This run uses the ASAP7 PDK with modified .lib files. The gates' delay, capacitance and power values were changed, so the results differ from those of the original ASAP7. The other PDK files (.lef, .gds, wire RC) are unchanged.

## config.mk

```make
export PLATFORM = asap7
export DESIGN_NAME = exc_ctrl_flat
export DESIGN_NICKNAME = d
export VERILOG_FILES = /design/src/rtl/exc_ctrl_if.sv /design/src/rtl/exc_ctrl.sv /design/src/flat_wrapper.sv
export SDC_FILE = /design/constraint.sdc
export NUM_CORES = 1
export LEC_CHECK = 0
export ABC_AREA = 1
export BC_NLDM_LIB_FILES = /design/modified/asap7sc7p5t_AO_RVT_FF_nldm_211120.lib /design/modified/asap7sc7p5t_INVBUF_RVT_FF_nldm_220122.lib /design/modified/asap7sc7p5t_OA_RVT_FF_nldm_211120.lib /design/modified/asap7sc7p5t_SIMPLE_RVT_FF_nldm_211120.lib /design/modified/asap7sc7p5t_SEQ_RVT_FF_nldm_220123.lib
export BUFFER_PORTS_ARGS = -buffer_cell BUFx2_ASAP7_75t_R
export CORE_ASPECT_RATIO = 1.75
export CORE_MARGIN = 1
export CORE_UTILIZATION = 25
export CORNER = BC
export DETAILED_ROUTE_END_ITERATION = 6
export GPL_TIMING_DRIVEN = 0
export PLACE_DENSITY = 0.52
export SLEW_MARGIN = 20
export SYNTH_ARGS = -nofsm -noshare
export SYNTH_HDL_FRONTEND = slang
export SYNTH_SLANG_ARGS = --single-unit
export TNS_END_PERCENT = 10
```

## constraint.sdc

```tcl
# times in ps, capacitances in fF
create_clock -name clk_i -period 420 [get_ports clk_i]
set_clock_uncertainty 15 [all_clocks]
set_input_delay 42 -clock clk_i [delete_from_list [all_inputs] [get_ports clk_i]]
set_output_delay 42 -clock clk_i [all_outputs]
set_load 2 [all_outputs]
```

## src/rtl/exc_ctrl_if.sv

```systemverilog
// Execute-stage / CSR-file side of the trap sequencer: requests and CSR read data in, CSR write port and pipeline control out.
// master = pipeline and CSR file side, slave = exc_ctrl.
interface exc_ctrl_if;
    logic [5:0]  exc_i;
    logic        mret_i;
    logic [31:0] pc_i;
    logic [31:0] tval_i;
    logic [31:0] csr_mstatus_i;
    logic [31:0] csr_mepc_i;
    logic [31:0] csr_mcause_i;
    logic [31:0] csr_mtval_i;

    logic        we_exc_o;
    logic [31:0] mcause_d_o;
    logic [31:0] mepc_d_o;
    logic [31:0] mstatus_d_o;
    logic [31:0] mtval_d_o;
    logic        sel_exc_nret_o;
    logic        stall_o;
    logic        flush_o;
    logic        redirect_o;

    modport master (
        output exc_i, mret_i, pc_i, tval_i,
               csr_mstatus_i, csr_mepc_i, csr_mcause_i, csr_mtval_i,
        input  we_exc_o, mcause_d_o, mepc_d_o, mstatus_d_o, mtval_d_o,
               sel_exc_nret_o, stall_o, flush_o, redirect_o
    );

    modport slave (
        input  exc_i, mret_i, pc_i, tval_i,
               csr_mstatus_i, csr_mepc_i, csr_mcause_i, csr_mtval_i,
        output we_exc_o, mcause_d_o, mepc_d_o, mstatus_d_o, mtval_d_o,
               sel_exc_nret_o, stall_o, flush_o, redirect_o
    );
endinterface

```

## src/rtl/exc_ctrl.sv

```systemverilog
// Machine-mode trap/mret sequencer: IDLE -> WRITE (CSR write, flush) -> REDIRECT (PC load), 3-cycle turnaround.
// No backpressure input; the pipeline is held via stall_o and requests outside IDLE are ignored.
module exc_ctrl (
    input  logic       clk_i,
    input  logic       rst_i,
    exc_ctrl_if.slave  bus
);

    typedef enum logic [1:0] {IDLE, WRITE, REDIRECT} state_t;

    state_t      state;
    logic        is_ret;

    logic        accept;
    logic        is_trap;
    logic [31:0] trap_cause;
    logic [31:0] trap_tval;
    logic [31:0] trap_mstatus;
    logic [31:0] ret_mstatus;

    assign is_trap = |bus.exc_i;
    assign accept  = is_trap | bus.mret_i;

    // Lowest exc_i bit wins; ebreak/ecall carry no trap value.
    always_comb begin
        trap_cause = 32'd0;
        trap_tval  = bus.tval_i;
        if (bus.exc_i[0]) begin
            trap_cause = 32'd0;
        end else if (bus.exc_i[1]) begin
            trap_cause = 32'd2;
        end else if (bus.exc_i[2]) begin
            trap_cause = 32'd3;
            trap_tval  = 32'd0;
        end else if (bus.exc_i[3]) begin
            trap_cause = 32'd11;
            trap_tval  = 32'd0;
        end else if (bus.exc_i[4]) begin
            trap_cause = 32'd4;
        end else if (bus.exc_i[5]) begin
            trap_cause = 32'd6;
        end
    end

    always_comb begin
        trap_mstatus        = bus.csr_mstatus_i;
        trap_mstatus[7]     = bus.csr_mstatus_i[3];
        trap_mstatus[3]     = 1'b0;
        trap_mstatus[12:11] = 2'b11;

        ret_mstatus         = bus.csr_mstatus_i;
        ret_mstatus[3]      = bus.csr_mstatus_i[7];
        ret_mstatus[7]      = 1'b1;
        ret_mstatus[12:11]  = 2'b11;
    end

    always_ff @(posedge clk_i) begin
        if (rst_i) begin
            state              <= IDLE;
            is_ret             <= 1'b0;
            bus.we_exc_o       <= 1'b0;
            bus.flush_o        <= 1'b0;
            bus.stall_o        <= 1'b0;
            bus.redirect_o     <= 1'b0;
            bus.sel_exc_nret_o <= 1'b0;
            bus.mcause_d_o     <= 32'd0;
            bus.mepc_d_o       <= 32'd0;
            bus.mstatus_d_o    <= 32'd0;
            bus.mtval_d_o      <= 32'd0;
        end else begin
            case (state)
                IDLE: begin
                    bus.we_exc_o       <= 1'b0;
                    bus.flush_o        <= 1'b0;
                    bus.stall_o        <= 1'b0;
                    bus.redirect_o     <= 1'b0;
                    bus.sel_exc_nret_o <= 1'b0;
                    if (accept) begin
                        state              <= WRITE;
                        is_ret             <= ~is_trap;
                        bus.we_exc_o       <= 1'b1;
                        bus.flush_o        <= 1'b1;
                        bus.stall_o        <= 1'b1;
                        bus.sel_exc_nret_o <= ~is_trap;
                        if (is_trap) begin
                            bus.mcause_d_o  <= trap_cause;
                            bus.mepc_d_o    <= {bus.pc_i[31:2], 2'b00};
                            bus.mtval_d_o   <= trap_tval;
                            bus.mstatus_d_o <= trap_mstatus;
                        end else begin
                            // mret rewrites all four CSRs, so the untouched ones pass through.
                            bus.mcause_d_o  <= bus.csr_mcause_i;
                            bus.mepc_d_o    <= bus.csr_mepc_i;
                            bus.mtval_d_o   <= bus.csr_mtval_i;
                            bus.mstatus_d_o <= ret_mstatus;
                        end
                    end
                end
                WRITE: begin
                    state              <= REDIRECT;
                    bus.we_exc_o       <= 1'b0;
                    bus.flush_o        <= 1'b0;
                    bus.stall_o        <= 1'b1;
                    bus.redirect_o     <= 1'b1;
                    bus.sel_exc_nret_o <= is_ret;
                end
                REDIRECT: begin
                    state              <= IDLE;
                    bus.we_exc_o       <= 1'b0;
                    bus.flush_o        <= 1'b0;
                    bus.stall_o        <= 1'b0;
                    bus.redirect_o     <= 1'b0;
                    bus.sel_exc_nret_o <= 1'b0;
                end
                default: begin
                    state              <= IDLE;
                    bus.we_exc_o       <= 1'b0;
                    bus.flush_o        <= 1'b0;
                    bus.stall_o        <= 1'b0;
                    bus.redirect_o     <= 1'b0;
                    bus.sel_exc_nret_o <= 1'b0;
                end
            endcase
        end
    end

endmodule

```

## src/flat_wrapper.sv

```systemverilog
// flat-port wrapper written by rule: the top's interface ports become plain ports
module exc_ctrl_flat 
  (clk_i, rst_i, bus_exc_i, bus_mret_i, bus_pc_i, bus_tval_i, bus_csr_mstatus_i, bus_csr_mepc_i, bus_csr_mcause_i, bus_csr_mtval_i, bus_we_exc_o, bus_mcause_d_o, bus_mepc_d_o, bus_mstatus_d_o, bus_mtval_d_o, bus_sel_exc_nret_o, bus_stall_o, bus_flush_o, bus_redirect_o);
  exc_ctrl_if bus_i ();
  input  logic clk_i;
  input  logic rst_i;
  input wire logic [$bits(bus_i.exc_i)-1:0] bus_exc_i;
  input wire logic [$bits(bus_i.mret_i)-1:0] bus_mret_i;
  input wire logic [$bits(bus_i.pc_i)-1:0] bus_pc_i;
  input wire logic [$bits(bus_i.tval_i)-1:0] bus_tval_i;
  input wire logic [$bits(bus_i.csr_mstatus_i)-1:0] bus_csr_mstatus_i;
  input wire logic [$bits(bus_i.csr_mepc_i)-1:0] bus_csr_mepc_i;
  input wire logic [$bits(bus_i.csr_mcause_i)-1:0] bus_csr_mcause_i;
  input wire logic [$bits(bus_i.csr_mtval_i)-1:0] bus_csr_mtval_i;
  output wire logic [$bits(bus_i.we_exc_o)-1:0] bus_we_exc_o;
  output wire logic [$bits(bus_i.mcause_d_o)-1:0] bus_mcause_d_o;
  output wire logic [$bits(bus_i.mepc_d_o)-1:0] bus_mepc_d_o;
  output wire logic [$bits(bus_i.mstatus_d_o)-1:0] bus_mstatus_d_o;
  output wire logic [$bits(bus_i.mtval_d_o)-1:0] bus_mtval_d_o;
  output wire logic [$bits(bus_i.sel_exc_nret_o)-1:0] bus_sel_exc_nret_o;
  output wire logic [$bits(bus_i.stall_o)-1:0] bus_stall_o;
  output wire logic [$bits(bus_i.flush_o)-1:0] bus_flush_o;
  output wire logic [$bits(bus_i.redirect_o)-1:0] bus_redirect_o;
  assign bus_i.exc_i = bus_exc_i;
  assign bus_i.mret_i = bus_mret_i;
  assign bus_i.pc_i = bus_pc_i;
  assign bus_i.tval_i = bus_tval_i;
  assign bus_i.csr_mstatus_i = bus_csr_mstatus_i;
  assign bus_i.csr_mepc_i = bus_csr_mepc_i;
  assign bus_i.csr_mcause_i = bus_csr_mcause_i;
  assign bus_i.csr_mtval_i = bus_csr_mtval_i;
  assign bus_we_exc_o = bus_i.we_exc_o;
  assign bus_mcause_d_o = bus_i.mcause_d_o;
  assign bus_mepc_d_o = bus_i.mepc_d_o;
  assign bus_mstatus_d_o = bus_i.mstatus_d_o;
  assign bus_mtval_d_o = bus_i.mtval_d_o;
  assign bus_sel_exc_nret_o = bus_i.sel_exc_nret_o;
  assign bus_stall_o = bus_i.stall_o;
  assign bus_flush_o = bus_i.flush_o;
  assign bus_redirect_o = bus_i.redirect_o;
  exc_ctrl u_core (.clk_i(clk_i), .rst_i(rst_i), .bus(bus_i));
endmodule
```

## asap7_excerpts/config.mk

```make
# From asap7/config.mk (excerpt)
# A value set with ?= is a default, which the design's own settings replace.
export DONT_USE_CELLS          = *x1p*_ASAP7* *xp*_ASAP7*
export DONT_USE_CELLS          += SDF* ICG*
export IO_PLACER_H             ?= M4
export IO_PLACER_V             ?= M5
export PLACE_DENSITY ?= 0.60
export MIN_ROUTING_LAYER       ?= M2
export MIN_CLK_ROUTING_LAYER   ?= M4
export MAX_ROUTING_LAYER       ?= M7
```

## asap7_excerpts/tech.lef

```lef
# From asap7/lef/asap7_tech_1x_201209.lef (excerpt)
LAYER M2
  TYPE ROUTING ;
  DIRECTION HORIZONTAL ;
  WIDTH 0.018 ;
  PITCH 0.045 0.036 ;
END M2
LAYER M3
  TYPE ROUTING ;
  DIRECTION VERTICAL ;
  PITCH 0.036 ;
  WIDTH 0.018 ;
END M3
LAYER M4
  TYPE ROUTING ;
  DIRECTION HORIZONTAL ;
  PITCH 0.048 ;
  WIDTH 0.024 ;
END M4
LAYER M5
  TYPE ROUTING ;
  DIRECTION VERTICAL ;
  PITCH 0.048 ;
  WIDTH 0.024 ;
END M5
LAYER M6
  TYPE ROUTING ;
  DIRECTION HORIZONTAL ;
  PITCH 0.064 ;
  WIDTH 0.032 ;
END M6
LAYER M7
  TYPE ROUTING ;
  DIRECTION VERTICAL ;
  PITCH 0.064 ;
  WIDTH 0.032 ;
  TYPE ROUTING ;
  DIRECTION VERTICAL ;
END M7
# From asap7/lef/asap7sc7p5t_28_R_1x_220121a.lef (excerpt)
SITE asap7sc7p5t
  CLASS CORE ;
  SIZE 0.054 BY 0.270 ;
END asap7sc7p5t
```

## asap7_excerpts/setRC.tcl

```tcl
# From asap7/setRC.tcl (excerpt)
# Resistance in kohm and capacitance in fF, per um of wire. Final timing uses extracted values instead.
set_layer_rc -layer M2 -resistance 4.62311E-02 -capacitance 1.84542E-01
set_layer_rc -layer M3 -resistance 3.63251E-02 -capacitance 1.53955E-01
set_layer_rc -layer M4 -resistance 2.03083E-02 -capacitance 1.89434E-01
set_layer_rc -layer M5 -resistance 1.93005E-02 -capacitance 1.71593E-01
set_layer_rc -layer M6 -resistance 1.18619E-02 -capacitance 1.76146E-01
set_layer_rc -layer M7 -resistance 1.25311E-02 -capacitance 1.47030E-01
set_wire_rc -signal -resistance 3.23151E-02 -capacitance 1.73323E-01
set_wire_rc -clock -resistance 5.13971E-02 -capacitance 1.44549E-01
```

## asap7_excerpts/modified/cells.lib

```liberty
/* modified .lib (not the original values) */
/* Excerpt of the modified library that the flow read. It holds, for a selection of cell families,
   the type with the most instances after synthesis (run 1). It also covers part of the worst setup
   path after layout (run 1). Delay tables are given for some arcs of that path, cut to the rows and
   columns near its slews and loads. Of an arc's conditions, only those that set its delay on the
   path are kept. The other tables are samples, cut to their first index points. All files have the
   units and conditions of the first. Everything else is left out. */
/* /design/modified/asap7sc7p5t_AO_RVT_FF_nldm_211120.lib (modified) */
library (asap7sc7p5t_AO_RVT_FF_nldm_211120) {
  delay_model : table_lookup;
  capacitive_load_unit (1,ff);
  leakage_power_unit : "1pW";
  time_unit : "1ps";
  voltage_unit : "1V";
  input_threshold_pct_fall : 50;
  input_threshold_pct_rise : 50;
  nom_voltage : 0.77;
  output_threshold_pct_fall : 50;
  output_threshold_pct_rise : 50;
  slew_lower_threshold_pct_fall : 10;
  slew_lower_threshold_pct_rise : 10;
  slew_upper_threshold_pct_fall : 90;
  slew_upper_threshold_pct_rise : 90;
  lu_table_template (delay_template_7x7_x1) {
    variable_1 : input_net_transition;
    variable_2 : total_output_net_capacitance;
  }
  cell (AOI21x1_ASAP7_75t_R) {
    area : 0.11664;
    leakage_power () {
      value : 101.799;
    }
    pin (Y) {
      direction : output;
      function : "(!A1 * !B) + (!A2 * !B)";
      max_capacitance : 23.04;
      timing () {
        related_pin : "B";
        timing_sense : negative_unate;
        timing_type : combinational;
        when : "(A1 * !A2)";
        cell_rise (delay_template_7x7_x1) {
          index_1 ("20, 40, 80, 160");
          index_2 ("1.44, 2.88, 5.76, 11.52");
          values ( \
            "13.0234, 16.8089, 23.7738, 37.4347", \
            "16.7516, 21.7105, 29.7688, 43.5561", \
            "21.6458, 28.1185, 38.7809, 55.4984", \
            "28.5382, 36.9727, 50.9219, 72.8618" \
          );
        }
      }
    }
    pin (A1) {
      direction : input;
      capacitance : 1.31418;
      rise_capacitance : 1.29668;
      fall_capacitance : 1.31418;
    }
    pin (A2) {
      direction : input;
      capacitance : 1.15516;
      rise_capacitance : 1.15417;
      fall_capacitance : 1.15516;
    }
    pin (B) {
      direction : input;
      capacitance : 1.31612;
      rise_capacitance : 1.31612;
      fall_capacitance : 1.31348;
    }
  }
}
/* /design/modified/asap7sc7p5t_INVBUF_RVT_FF_nldm_220122.lib (modified) */
library (asap7sc7p5t_INVBUF_RVT_FF_nldm_211120) {
  lu_table_template (delay_template_7x7_x1) {
    variable_1 : input_net_transition;
    variable_2 : total_output_net_capacitance;
  }
  cell (BUFx2_ASAP7_75t_R) {
    area : 0.0729;
    leakage_power () {
      value : 121.77;
    }
    pin (Y) {
      direction : output;
      function : "A";
      max_capacitance : 92.16;
      timing () {
        related_pin : "A";
        timing_sense : positive_unate;
        timing_type : combinational;
        cell_rise (delay_template_7x7_x1) {
          index_1 ("5, 10, 20, 40");
          index_2 ("1.44, 2.88");
          values ( \
            "20.5328, 24.2333", \
            "23, 26.691", \
            "27.3723, 31.0403", \
            "33.3083, 37.0944" \
          );
        }
      }
    }
    pin (A) {
      direction : input;
      capacitance : 0.617435;
      rise_capacitance : 0.617435;
      fall_capacitance : 0.617075;
    }
  }
  cell (INVx1_ASAP7_75t_R) {
    area : 0.04374;
    leakage_power () {
      value : 43.3795;
    }
    pin (Y) {
      direction : output;
      function : "!A";
      max_capacitance : 46.08;
      timing () {
        related_pin : "A";
        timing_sense : negative_unate;
        timing_type : combinational;
        cell_rise (delay_template_7x7_x1) {
          index_1 ("5, 10, 20");
          index_2 ("0.72, 1.44");
          values ( \
            "6.58952, 9.09509", \
            "8.46473, 11.2287", \
            "11.1185, 14.7899" \
          );
        }
      }
    }
    pin (A) {
      direction : input;
      capacitance : 0.546973;
      rise_capacitance : 0.546942;
      fall_capacitance : 0.546973;
    }
  }
}
/* /design/modified/asap7sc7p5t_SIMPLE_RVT_FF_nldm_211120.lib (modified) */
library (asap7sc7p5t_SIMPLE_RVT_FF_nldm_250407) {
  lu_table_template (delay_template_7x7) {
    variable_1 : input_net_transition;
    variable_2 : total_output_net_capacitance;
  }
  power_lut_template (power_template_7x7) {
    variable_1 : input_transition_time;
    variable_2 : total_output_net_capacitance;
  }
  cell (NAND2x1_ASAP7_75t_R) {
    area : 0.08748;
    cell_leakage_power : 118.297;
    leakage_power () {
      value : 118.297;
    }
    pin (Y) {
      direction : output;
      function : "(!A) + (!B)";
      max_capacitance : 46.08;
      timing () {
        related_pin : "B";
        timing_sense : negative_unate;
        timing_type : combinational;
        cell_rise (delay_template_7x7) {
          index_1 ("20, 40");
          index_2 ("2.88, 5.76");
          values ( \
            "15.8836, 23.0169", \
            "20.975, 29.3356" \
          );
        }
      }
      internal_power () {
        related_pin : "B";
        rise_power (power_template_7x7) {
          index_1 ("5, 10");
          index_2 ("0.72, 1.44");
          values ( \
            "0.461006, 0.504028", \
            "0.420464, 0.457791" \
          );
        }
      }
    }
    pin (A) {
      direction : input;
      capacitance : 0.809235;
      rise_capacitance : 0.809235;
      fall_capacitance : 0.783983;
    }
    pin (B) {
      direction : input;
      capacitance : 0.810412;
      rise_capacitance : 0.809205;
      fall_capacitance : 0.810412;
    }
  }
  cell (NOR2x1_ASAP7_75t_R) {
    area : 0.08748;
    cell_leakage_power : 39.4507;
    leakage_power () {
      value : 39.4507;
    }
    pin (Y) {
      direction : output;
      function : "(!A * !B)";
      max_capacitance : 46.08;
      timing () {
        related_pin : "B";
        timing_sense : negative_unate;
        timing_type : combinational;
        cell_fall (delay_template_7x7) {
          index_1 ("10, 20, 40");
          index_2 ("5.76, 11.52");
          values ( \
            "23.6435, 39.9942", \
            "27.4638, 43.8733", \
            "34.836, 51.704" \
          );
        }
      }
      internal_power () {
        related_pin : "B";
        rise_power (power_template_7x7) {
          index_1 ("5, 10");
          index_2 ("0.72, 1.44, 2.88");
          values ( \
            "1.04317, 1.06728, 1.08667", \
            "1.01637, 1.03636, 1.06271" \
          );
        }
      }
    }
    pin (A) {
      direction : input;
      capacitance : 0.784397;
      rise_capacitance : 0.75798;
      fall_capacitance : 0.784397;
    }
    pin (B) {
      direction : input;
      capacitance : 0.795017;
      rise_capacitance : 0.795017;
      fall_capacitance : 0.793606;
    }
  }
  cell (OR2x2_ASAP7_75t_R) {
    area : 0.08748;
    cell_leakage_power : 121.751;
    leakage_power () {
      value : 121.751;
    }
    pin (Y) {
      direction : output;
      function : "(A) + (B)";
      max_capacitance : 92.16;
      timing () {
        related_pin : "A";
        timing_sense : positive_unate;
        timing_type : combinational;
        cell_rise (delay_template_7x7) {
          index_1 ("5, 10");
          index_2 ("1.44, 2.88");
          values ( \
            "16.5691, 19.3012", \
            "18.3795, 21.1046" \
          );
        }
      }
    }
    pin (A) {
      direction : input;
      capacitance : 0.493742;
      rise_capacitance : 0.482899;
      fall_capacitance : 0.493742;
    }
    pin (B) {
      direction : input;
      capacitance : 0.491956;
      rise_capacitance : 0.491956;
      fall_capacitance : 0.491465;
    }
  }
}
/* /design/modified/asap7sc7p5t_SEQ_RVT_FF_nldm_220123.lib (modified) */
library (asap7sc7p5t_SEQ_RVT_FF_nldm_220123) {
  lu_table_template (delay_template_7x7) {
    variable_1 : input_net_transition;
    variable_2 : total_output_net_capacitance;
  }
  power_lut_template (passive_power_template_7x1) {
    variable_1 : input_transition_time;
  }
  cell (DFFHQNx1_ASAP7_75t_R) {
    area : 0.2916;
    leakage_power () {
      value : 278.791;
    }
    pin (QN) {
      direction : output;
      function : "IQN";
      max_capacitance : 46.08;
      timing () {
        related_pin : "CLK";
        timing_sense : non_unate;
        timing_type : rising_edge;
        cell_fall (delay_template_7x7) {
          index_1 ("10, 20");
          index_2 ("2.88, 5.76, 11.52");
          values ( \
            "46.1117, 55.5908, 71.3871", \
            "49.0112, 58.4935, 74.3222" \
          );
        }
      }
    }
    pin (CLK) {
      direction : input;
      capacitance : 0.480249;
      rise_capacitance : 0.476053;
      fall_capacitance : 0.480249;
      internal_power () {
        when : "(!D * !QN)";
        fall_power (passive_power_template_7x1) {
          index_1 ("5, 10, 20");
          values ( \
            "0.919722, 0.912298, 0.905691" \
          );
        }
      }
    }
    pin (D) {
      direction : input;
      capacitance : 0.571642;
      rise_capacitance : 0.571642;
      fall_capacitance : 0.569716;
    }
    ff (IQN,IQNN) {
      clocked_on : "CLK";
      next_state : "!D";
    }
  }
}
```

(results with the modified .lib)
Word level (Yosys, flattened, before mapping)
Cells that the tools add are included.

Latch bits: 0. ROM bits: 0. Register bits: 135. Memories: 0. RAM bits: 0.

Mux-type cells: 21. $lt $le $gt $ge: 0. Shift operators: 0. Equality and inequality tests: 2. Multipliers: 0. Reductions and logical operators: 4. Bitwise operators: 3. Add/sub/neg operators: 0. Div/mod/pow operators: 0.

Operator list (count): two-way mux 32 bit (12); two-way mux 8 bit (1); OR reduction 6 bit (1); one-hot mux 1 bit (2 select lines) (2); one-hot mux 2 bit (2 select lines) (1); two-way mux 1 bit (3); two-way mux 3 bit (1); equality test 2 x 1 -> 1 bit, second input constant (1); logical NOT 2 bit (1); two-way mux 2 bit (1); inequality test 2 x 1 -> 1 bit, second input constant (1); inverter 1 bit (2); AND reduction 2 bit (1); OR reduction 2 bit (1); bitwise OR 1 bit (1).

Depth between registers and ports, before layout
Gate-level depths: netlist (run 1).

Word-level depth: 7. Mapped depth: 9. Depth with buffers taken out: 7.

Worst setup path after synthesis (run 1)
Ideal clock, no wire load.

Kind: flip-flop to flip-flop. Start point: reg u_core.state[0]. End point: reg u_core.bus.mepc_d_o[29] (netlist name). Clock period less this slack: 235.9 ps. Buffers on the path: 2. Setup time: 16.5 ps. Slack: 184.1 ps. Arrival time: 204.4 ps. Cell stages (with the launch flop): 8. Path through: DFFHQNx1 > NAND2x1 > NOR2x1 > AOI21x1 > BUFx6f > BUFx6f > NOR2x1 > NOR2x1.

Cells in the longest elaborated chain, start to end: 2.

Ends and longest elaborated chain: start: declaration (line exc_ctrl.sv:11) `state_t state;`; start signal: assignment (line exc_ctrl.sv:59) `state <= IDLE;`; start signal: assignment (line exc_ctrl.sv:79) `state <= WRITE;`; start signal: assignment (line exc_ctrl.sv:100) `state <= REDIRECT;`; logical NOT 2 bit (line exc_ctrl.sv:71) `case (state)`; AND reduction 2 bit (no source line).

No other way between the ends. A chain may end at the register's enable or synchronous reset.

Worst setup path after layout (run 1)
Start point: reg u_core.state[0]. End point: reg u_core.bus.mcause_d_o[1] (netlist name).

Cells in the longest elaborated chain, start to end: 2.

Ends and longest elaborated chain (line): logical NOT 2 bit (exc_ctrl.sv:71); AND reduction 2 bit (no source line).

No other way between the ends.

Use of the excerpt's cells after synthesis (run 1)
Instances and area: NAND2x1 (count 418, area 36.567 µm²); INVx1 (count 175, area 7.654 µm²); NOR2x1 (count 140, area 12.247 µm²); DFFHQNx1 (count 134, area 39.074 µm²); AOI21x1 (count 97, area 11.314 µm²); BUFx2 (count 37, area 2.697 µm²); OR2x2 (count 1, area 0.087 µm²); types not in the excerpt (10) (count 70, area 10.337 µm²); all cells (count 1072, area 119.979 µm²).

Cell delays on the worst setup path of the routed design (run 1)
Loads are pin plus wire capacitance. Wire resistance can move a delay away from a plain table lookup.

Kind: flip-flop to flip-flop. Clock arrival at the launching flip-flop: 99.9 ps.

Arcs: DFFHQNx1 (arc CLK -> QN, transitions rise -> fall, input wire delay 0.0 ps, input slew 16.3 ps, fanout 4, output load 3.35 fF, arc delay 49.3 ps, output arrival 149.3 ps); NAND2x1 (arc B -> Y, transitions fall -> rise, input wire delay 0.2 ps, input slew 29.5 ps, fanout 3, output load 3.34 fF, arc delay 19.3 ps, output arrival 168.7 ps); NOR2x1 (arc B -> Y, transitions rise -> fall, input wire delay 0.6 ps, input slew 25.3 ps, fanout 7, output load 8.20 fF, arc delay 35.1 ps, output arrival 204.5 ps); AOI21x1 (arc B -> Y, transitions fall -> rise, input wire delay 0.6 ps, input slew 59.2 ps, fanout 4, output load 4.95 fF, arc delay 31.3 ps, output arrival 236.4 ps); BUFx6f (arc A -> Y, transitions rise -> rise, input wire delay 0.4 ps, input slew 42.2 ps, fanout 10, output load 17.90 fF, arc delay 41.0 ps, output arrival 277.8 ps); BUFx6f (arc A -> Y, transitions rise -> rise, input wire delay 5.7 ps, input slew 41.3 ps, fanout 10, output load 9.73 fF, arc delay 35.3 ps, output arrival 318.8 ps); NOR2x1 (arc A -> Y, transitions rise -> fall, input wire delay 2.8 ps, input slew 25.3 ps, fanout 1, output load 0.73 fF, arc delay 14.2 ps, output arrival 335.8 ps); BUFx2 (arc A -> Y, transitions fall -> fall, input wire delay 0.1 ps, input slew 14.7 ps, fanout 1, output load 0.98 fF, arc delay 25.2 ps, output arrival 361.1 ps); NOR2x1 (arc A -> Y, transitions fall -> rise, input wire delay 0.1 ps, input slew 9.6 ps, fanout 1, output load 0.69 fF, arc delay 9.6 ps, output arrival 370.8 ps); BUFx2 (arc A -> Y, transitions rise -> rise, input wire delay 0.1 ps, input slew 10.9 ps, fanout 1, output load 0.65 fF, arc delay 21.4 ps, output arrival 392.2 ps).

Arrival time: 392.3 ps. Required time: 493.9 ps. Slack: 101.6 ps.

(results with the modified .lib)
==> summary.md, run 1 <==
| Metric | Value |
|---|---|
| Run status | finished with violations |
| Failing checks | negative hold slack |
| Overall Power | 2.55 mW |
| Slew margin rel. | 71.9% |
| Top cell by count, worst path | NOR2x1 |
| Total global-route track usage | 7.40% |
| Setup Viol. Count Final | 0 |
| Post-DP HPWL | between 2 and 3 mm |
| Vias | 11218 |
| Static Leak | 194 nW |
| PortBufs | 328 |
| Core box area | between 400 and 500 sq um |
| Ports | 334 |
| Commonest non-fill, non-tap cell in the layout | BUFx2 |
| Diode count | 0 |
| CTS buffer count | 17 |
| Switching Fraction | 19.9% |
| RSZ-0062 raised after global routing | no |
| First-pass GRT wire length | 5.31 mm |
| Clock power frac | between 40 and 50% |
| Psw | 0.509 mW |
| Post-layout util | 41.7% |
| Worst hold path class | primary input to register |
| Clock Latency Late Sink | between 90 and 100 ps |
| Fin crit period | 318 ps |
| Syn_nets | 1273 |
| Overall routed net length | 3.55 mm |
| Syn. warnings | 1 |
| Clock sinks | 134 |
| Reg2reg start | u_core.state[0] |
| Via density | roughly 5.1 |
| Fmax achieved | roughly 3100 MHz |
| Worst-path clk slew | 18 ps |
| P_int | 2.04 mW |
| Syn Std Cell Area | around 120 sq um |
| Sequential fraction of the synthesis area | between 30% and 40% |
| Crit. End Element | register |
| Area grow syn2layout | 65.7% |
| CP required | 494 ps |
| Worst path slowest cell | DFFHQNx1 |
| Worst Hold Launch | bus_tval_i[4] |
| ANT nets after route | 0 |
| Cts hold-fix bufs | 335 |
| Final nets | 2177 |
| Grt total ovfl | 0 |
| Filler cells | 2571 |
| Combinational power share | 27.6% |
| Least-Margin Pin Slew | 89.8 ps |
| Pwr per Cell Area | 12800 mW/mm^2 |
| Syn Inst Count | 1072 |
| Die ar. | 575 sq um |
| CP max stage delay | around 49 ps |
| Setup crit end | u_core.bus.mcause_d_o[1] |
| Drt pass-1 iters | 3 |
| Vert. Die Dim | 31.0 um |
| Post-CTS sizing | 0 |
| Initial DRC count | 96 |
| Peak supply drop | 10200 uV |
| Worst Path Max Fanout | 10 |
| Placed cell area | between 150 and 200 sq um |
| Most frequent cells in the layout | BUFx2, NAND2x1, INVx1, NOR2x1, DFFHQNx1 |
| Ordered list of cells on the worst path | NAND2x1 -> NOR2x1 -> AOI21x1 -> BUFx6f -> BUFx6f -> NOR2x1 -> BUFx2 -> NOR2x1 -> BUFx2 |
| Cells on worst reg2reg path | 9 |
| CTS tree | done |
| Period utilization | approximately three quarters |
| CP Depth | 9 |
| Reg-to-reg endpoint | u_core.bus.mcause_d_o[1] |
| Crit path launch | u_core.state[0] |
| DRC | 0 |
| Arr. time, crit path | 392 ps |
| MaxCap Viol Count | 0 |
| Clock buffer depth | 2 |
| FF-to-FF setup slack | roughly 100 ps |
| Reg power frac | a little over a quarter |
| Starting Density | 25.1% |
| Htree depth | 4 |
| Slew Limit Fails | 0 |
| Synth cell types | 17 |
| Worst path bufs/invs | 4 |
| Setup CP Type | register to register |
| Hold Vio Cnt, Final | 1 |
| Vias in the first global route | between 10000 and 15000 |
| Share of cells above drive strength 1 | 49.7% |
| Largest net degree at the start of global routing | 17 |
| Yosys reg bits | about 130 |
| Root buffer cell | BUFx8 |
| Post-CTS repair timing setup buffer count | 0 |
| Synthesized area per cell | approximately 0.11 sq um |
| GPL Wtd Cong | around 0.54 |
| Final setup TNS | 0 ps |
| Routed WL per cell | 1.61 um |
| Setup crit start kind | register |
| Largest delay share family, worst path | buffers and inverters |
| Site Rows | 107 |
| Cell area after layout | between 150 and 200 sq um |
| Die Wd | 18.6 um |
| Hold WS | -0.483 ps |
## layer usage
metal	wire (um)	global-route usage [%]	share of wire, %
M7	0	0	0
M5	135	2.44	3.8
M2	1310	14.6	37
M4	315	3.13	8.9
M6	0	0	0
M3	1790	15.7	50
## worst min-delay path by stage
stage,endpoint,depth (start not counted),slack (ps)
after floorplan,u_core.bus.mstatus_d_o[12],1,22
after global placement,u_core.bus.mstatus_d_o[12],1,23
after detailed placement,u_core.bus.mstatus_d_o[12],1,23
after CTS,u_core.bus.mcause_d_o[27],3,-54
after global routing,u_core.bus.mstatus_d_o[0],6,0.04
final,u_core.bus.mtval_d_o[4],9,-0.5
## worst reg2reg max path, delay by kind of cell, from the launching register on
family | cells | stage delay, ps
buffers and inverters | 4 | 129
DFF | 1 | 49
and+or+nand+nor | 4 | 82
AOI/OAI and AO/OA | 1 | 32
## metrics by stage
step	setup slack, ps	instances
finish	102	2202
global route	83.7	2202
CTS	109	1980
detailed placement	132	1614
global placement	133	1614
floorplan	184	1072
## state kept, by name, summed over array words and instances, names as in the netlist, 2 cells and up
signal / cells
u_core.bus.mepc_d_o: 32
u_core.bus.mtval_d_o: 32
u_core.bus.mstatus_d_o: 31
u_core.state: 2
u_core.bus.mcause_d_o: 32
## power by group through the flow
stage	Clock, mW	Sequential [mW]	Combinational [mW]
after CTS	1.17	0.696	0.626
after floorplan	0	0.715	0.336
after global placement	0	0.717	0.508
after detailed placement	0	0.717	0.508
final	1.15	0.695	0.704
after global routing	1.19	0.697	0.735
## cells by family after synthesis
logic type	count (synthesis)	synth area share, %
and+or+nand+nor	595	45.7
AOI/OAI and AO/OA	100	9.87
buffers and inverters	243	11.9
DFF	134	32.6
## cell type report
cell class / instances / area, sq um / area share (%)
plain buffers: 68 / 6.63 / 3.34
clock buffers: 24 / 7.23 / 3.64
clock inverters: 7 / 0.875 / 0.440
inverters: 175 / 7.65 / 3.85
multi-input cells: 695 / 66.6 / 33.5
flip-flops and latches: 134 / 39.1 / 19.7
well taps: 214 / 6.24 / 3.14
repair buffers: 885 / 64.5 / 32.4
## cells in the mapped netlist
| cell | instances | area [sq um] |
|---|---|---|
| BUFx6f | 17 | 2.48 |
| NOR2x1 | 140 | 12.2 |
| NAND3x2 | 1 | 0.292 |
| NAND3x1 | 33 | 5.29 |
| NAND2x2 | 1 | 0.146 |
| OR2x2 | 1 | 0.0875 |
| BUFx4f | 8 | 0.933 |
| AOI221x1 | 1 | 0.204 |
| DFFHQNx1 | 134 | 39.1 |
| AO31x2 | 1 | 0.233 |
| NAND2x1 | 418 | 36.6 |
| AOI21x1 | 97 | 11.3 |
| INVx1 | 175 | 7.65 |
| BUFx3 | 6 | 0.525 |
| NOR2x2 | 1 | 0.146 |
| AO21x1 | 1 | 0.0875 |
| BUFx2 | 37 | 2.70 |
(Power assumes the default switching activity.)
==> inputs of run 2 (changes only) <==
==> constraint.sdc (replaced) <==
# times in ps, capacitances in fF
create_clock -name clk_i -period 327 [get_ports clk_i]
set_clock_uncertainty 15 [all_clocks]
set_input_delay 32.7 -clock clk_i [delete_from_list [all_inputs] [get_ports clk_i]]
set_output_delay 32.7 -clock clk_i [all_outputs]
set_load 2 [all_outputs]
(results with the modified .lib)
==> run 2 against run 1 <==
Against the previous run: the run still ends with negative hold slack unresolved; sequential power increased by 28%; clock power increased by 29%; core utilization increased by 1.2 points; final cell count increased by 3.5%; worst hold slack got worse by 1.6 ps; wire length increased by 2.3%; combinational power increased by 35%; via count increased by 2.8%; clock-buffer cell count unchanged; global-route usage increased by 0.070 points; die area unchanged; flip-flop and latch count unchanged; largest cell class unchanged.
==> summary.md, run 2 (synthesized netlist as in run 1, its figures left out) <==
| Metric | Value |
|---|---|
| Run status | finished with violations |
| Failing checks | negative hold slack |
| Setup CP Type | register to register |
| Largest regs | u_core.bus.mcause_d_o (32), u_core.bus.mepc_d_o (32), u_core.bus.mtval_d_o (32) |
| Static Leak | 200 nW |
| Hold Vio Cnt, Final | 1 |
| Crit. End Element | register |
| Drt pass-1 iters | 3 |
| FF-to-FF setup slack | 24 ps |
| Vert. Die Dim | 31.0 um |
| Cell area after layout | ~200 sq um |
| Hold path depth | 7 |
| MaxCap Viol Count | 0 |
| Hold path endpoint | u_core.bus.mstatus_d_o[7] |
| Worst Hold Launch | bus_mret_i |
| Worst hold path class | primary input to register |
| Commonest non-fill, non-tap cell in the layout | BUFx2 |
| Fmax achieved | between 3000 and 4000 MHz |
| Final nets | approximately 2300 |
| Site Rows | 107 |
| CP required | between 400 and 500 ps |
| Filler cells | 2616 |
| Pwr per Cell Area | 16300 mW/mm^2 |
| Total global-route track usage | 7.47% |
| FF+latch area | 39.1 sq um |
| DRC | 0 |
| Ordered list of cells on the worst path | NAND2x1 -> NOR2x2 -> AOI21x1 -> BUFx6f -> BUFx6f -> NOR2x1 -> BUFx2 -> NOR2x1 -> BUFx2 |
| Crit path launch | u_core.state[0] |
| Peak supply drop | 13700 uV |
| CP max stage delay | 49 ps |
| Area grow syn2layout | 70.4% |
| Hold WS | -2.11 ps |
| Post-DP HPWL | approximately 2.7 mm |
| ANT nets after route | 0 |
| Overall routed net length | roughly 3.6 mm |
| First-pass GRT wire length | approximately 5.4 mm |
| Reg-to-reg endpoint | u_core.bus.mcause_d_o[1] |
| GPL Wtd Cong | 0.536 |
| Largest net degree at the start of global routing | 17 |
| Grt total ovfl | 0 |
| CTS buffer count | 17 |
| PortBufs | 328 |
| Ports | 334 |
| Worst-path clk slew | 17 ps |
| Setup crit start kind | register |
| CTS tree | done |
| Reg2reg start | u_core.state[0] |
| Multi-input gate area | around 67 sq um |
| Arr. time, crit path | 377 ps |
| Clock Latency Late Sink | about 100 ps |
| Share of cells above drive strength 1 | between 50% and 60% |
| Fin crit period | 303 ps |
| Htree depth | 4 |
| Cells on worst reg2reg path | 9 |
| Most frequent cells in the layout | BUFx2, NAND2x1, INVx1, NOR2x1, DFFHQNx1 |
| Final setup TNS | 0 ps |
| Least-Margin Pin Slew | 90.8 ps |
| Period utilization | a little over 90% |
| Die Wd | 18.6 um |
| Slew margin rel. | between 70% and 80% |
| Vias | 11531 |
| Core box area | 477 sq um |
| Post-layout util | 42.8% |
| Starting Density | 25.1% |
| Slew Limit Fails | 0 |
| Initial DRC count | 113 |
| Root buffer cell | BUFx8 |
| Clock buffer depth | 2 |
| Worst path slowest cell | DFFHQNx1 |
| Setup Viol. Count Final | 0 |
| Via density | 5.06 |
| RSZ-0062 raised after global routing | no |
| Routed WL per cell | 1.59 um |
| Clock sinks | 134 |
| Worst Path Max Fanout | 10 |
| Placed cell area | 150 sq um |
| Diode count | 0 |
| Die ar. | 575 sq um |
| Vias in the first global route | 10618 |
[run 2: cell type report]
| class | count | share of cell area, % |
|---|---|---|
| timing repair buffer | 961 | 34.3 |
| multi-input combinational | 695 | 32.6 |
| sequential | 134 | 19.1 |
| tap | 214 | 3.05 |
| clock inverter | 7 | 0.428 |
| inverter | 175 | 3.74 |
| buffer | 68 | 3.24 |
| clock buffer | 24 | 3.54 |
[run 2: how the worst max path moves through the flow]
stage / to / slack (ps) / cells after the start
2_1_floorplan: u_core.bus.mepc_d_o[29] / 91 / 7
3_3_place_gp: u_core.bus.mcause_d_o[15] / 49 / 9
3_5_place_dp: u_core.bus.mcause_d_o[12] / 48 / 9
4_1_cts: u_core.bus.mepc_d_o[14] / 17 / 9
5_1_grt: u_core.bus.mepc_d_o[30] / 8 / 9
6_report: u_core.bus.mcause_d_o[1] / 24 / 9
[run 2: worst max-delay path, delay by kind of cell (launching register included)]
kind | cells | cell delay (ps)
buffers and inverters | 4 | 122
and+or+nand+nor | 4 | 70
DFF | 1 | 49
AOI/OAI and AO/OA | 1 | 26
[run 2: report_power, final]
part           switching (mW)  internal (mW)  total (mW)  leakage (nW)
clock network           0.311           1.17        1.48          10.9
logic                   0.326          0.623       0.949           150
registers              0.0256          0.868       0.893          40.0
[run 2: timing repair]
item / 4_1_cts / 5_1_grt
hold buffers: 332 / 301
endpoints found under the hold margin: 130 / 57
setup buffers: 0 / 0
resized for setup: 0 / 1
endpoints found under the setup margin: 0 / 20
[run 2: metal layers]
layer | vias up | wire (um) | part of all wire [%] | track usage (%)
M1 | 5079 | - | - | -
M2 | 5829 | 1330 | 36 | 14.7
M3 | 488 | 1860 | 51 | 15.9
M4 | 135 | 313 | 8.6 | 3.12
M5 | 0 | 133 | 3.7 | 2.47
M6 | 0 | 0 | 0 | 0
M7 | - | 0 | 0 | 0
[run 2: stage by stage]
step	setup WS [ps]	total power, mW	hold slack (ps)	std cells
detailed placement	47.9	1.57	23.1	1614
CTS	17.2	3.20	-64.9	1977
finish	23.6	3.32	-2.11	2278
global route	8.26	3.41	1.49	2278
floorplan	91.1	1.35	20.9	1072
global placement	49.0	1.57	23.1	1614
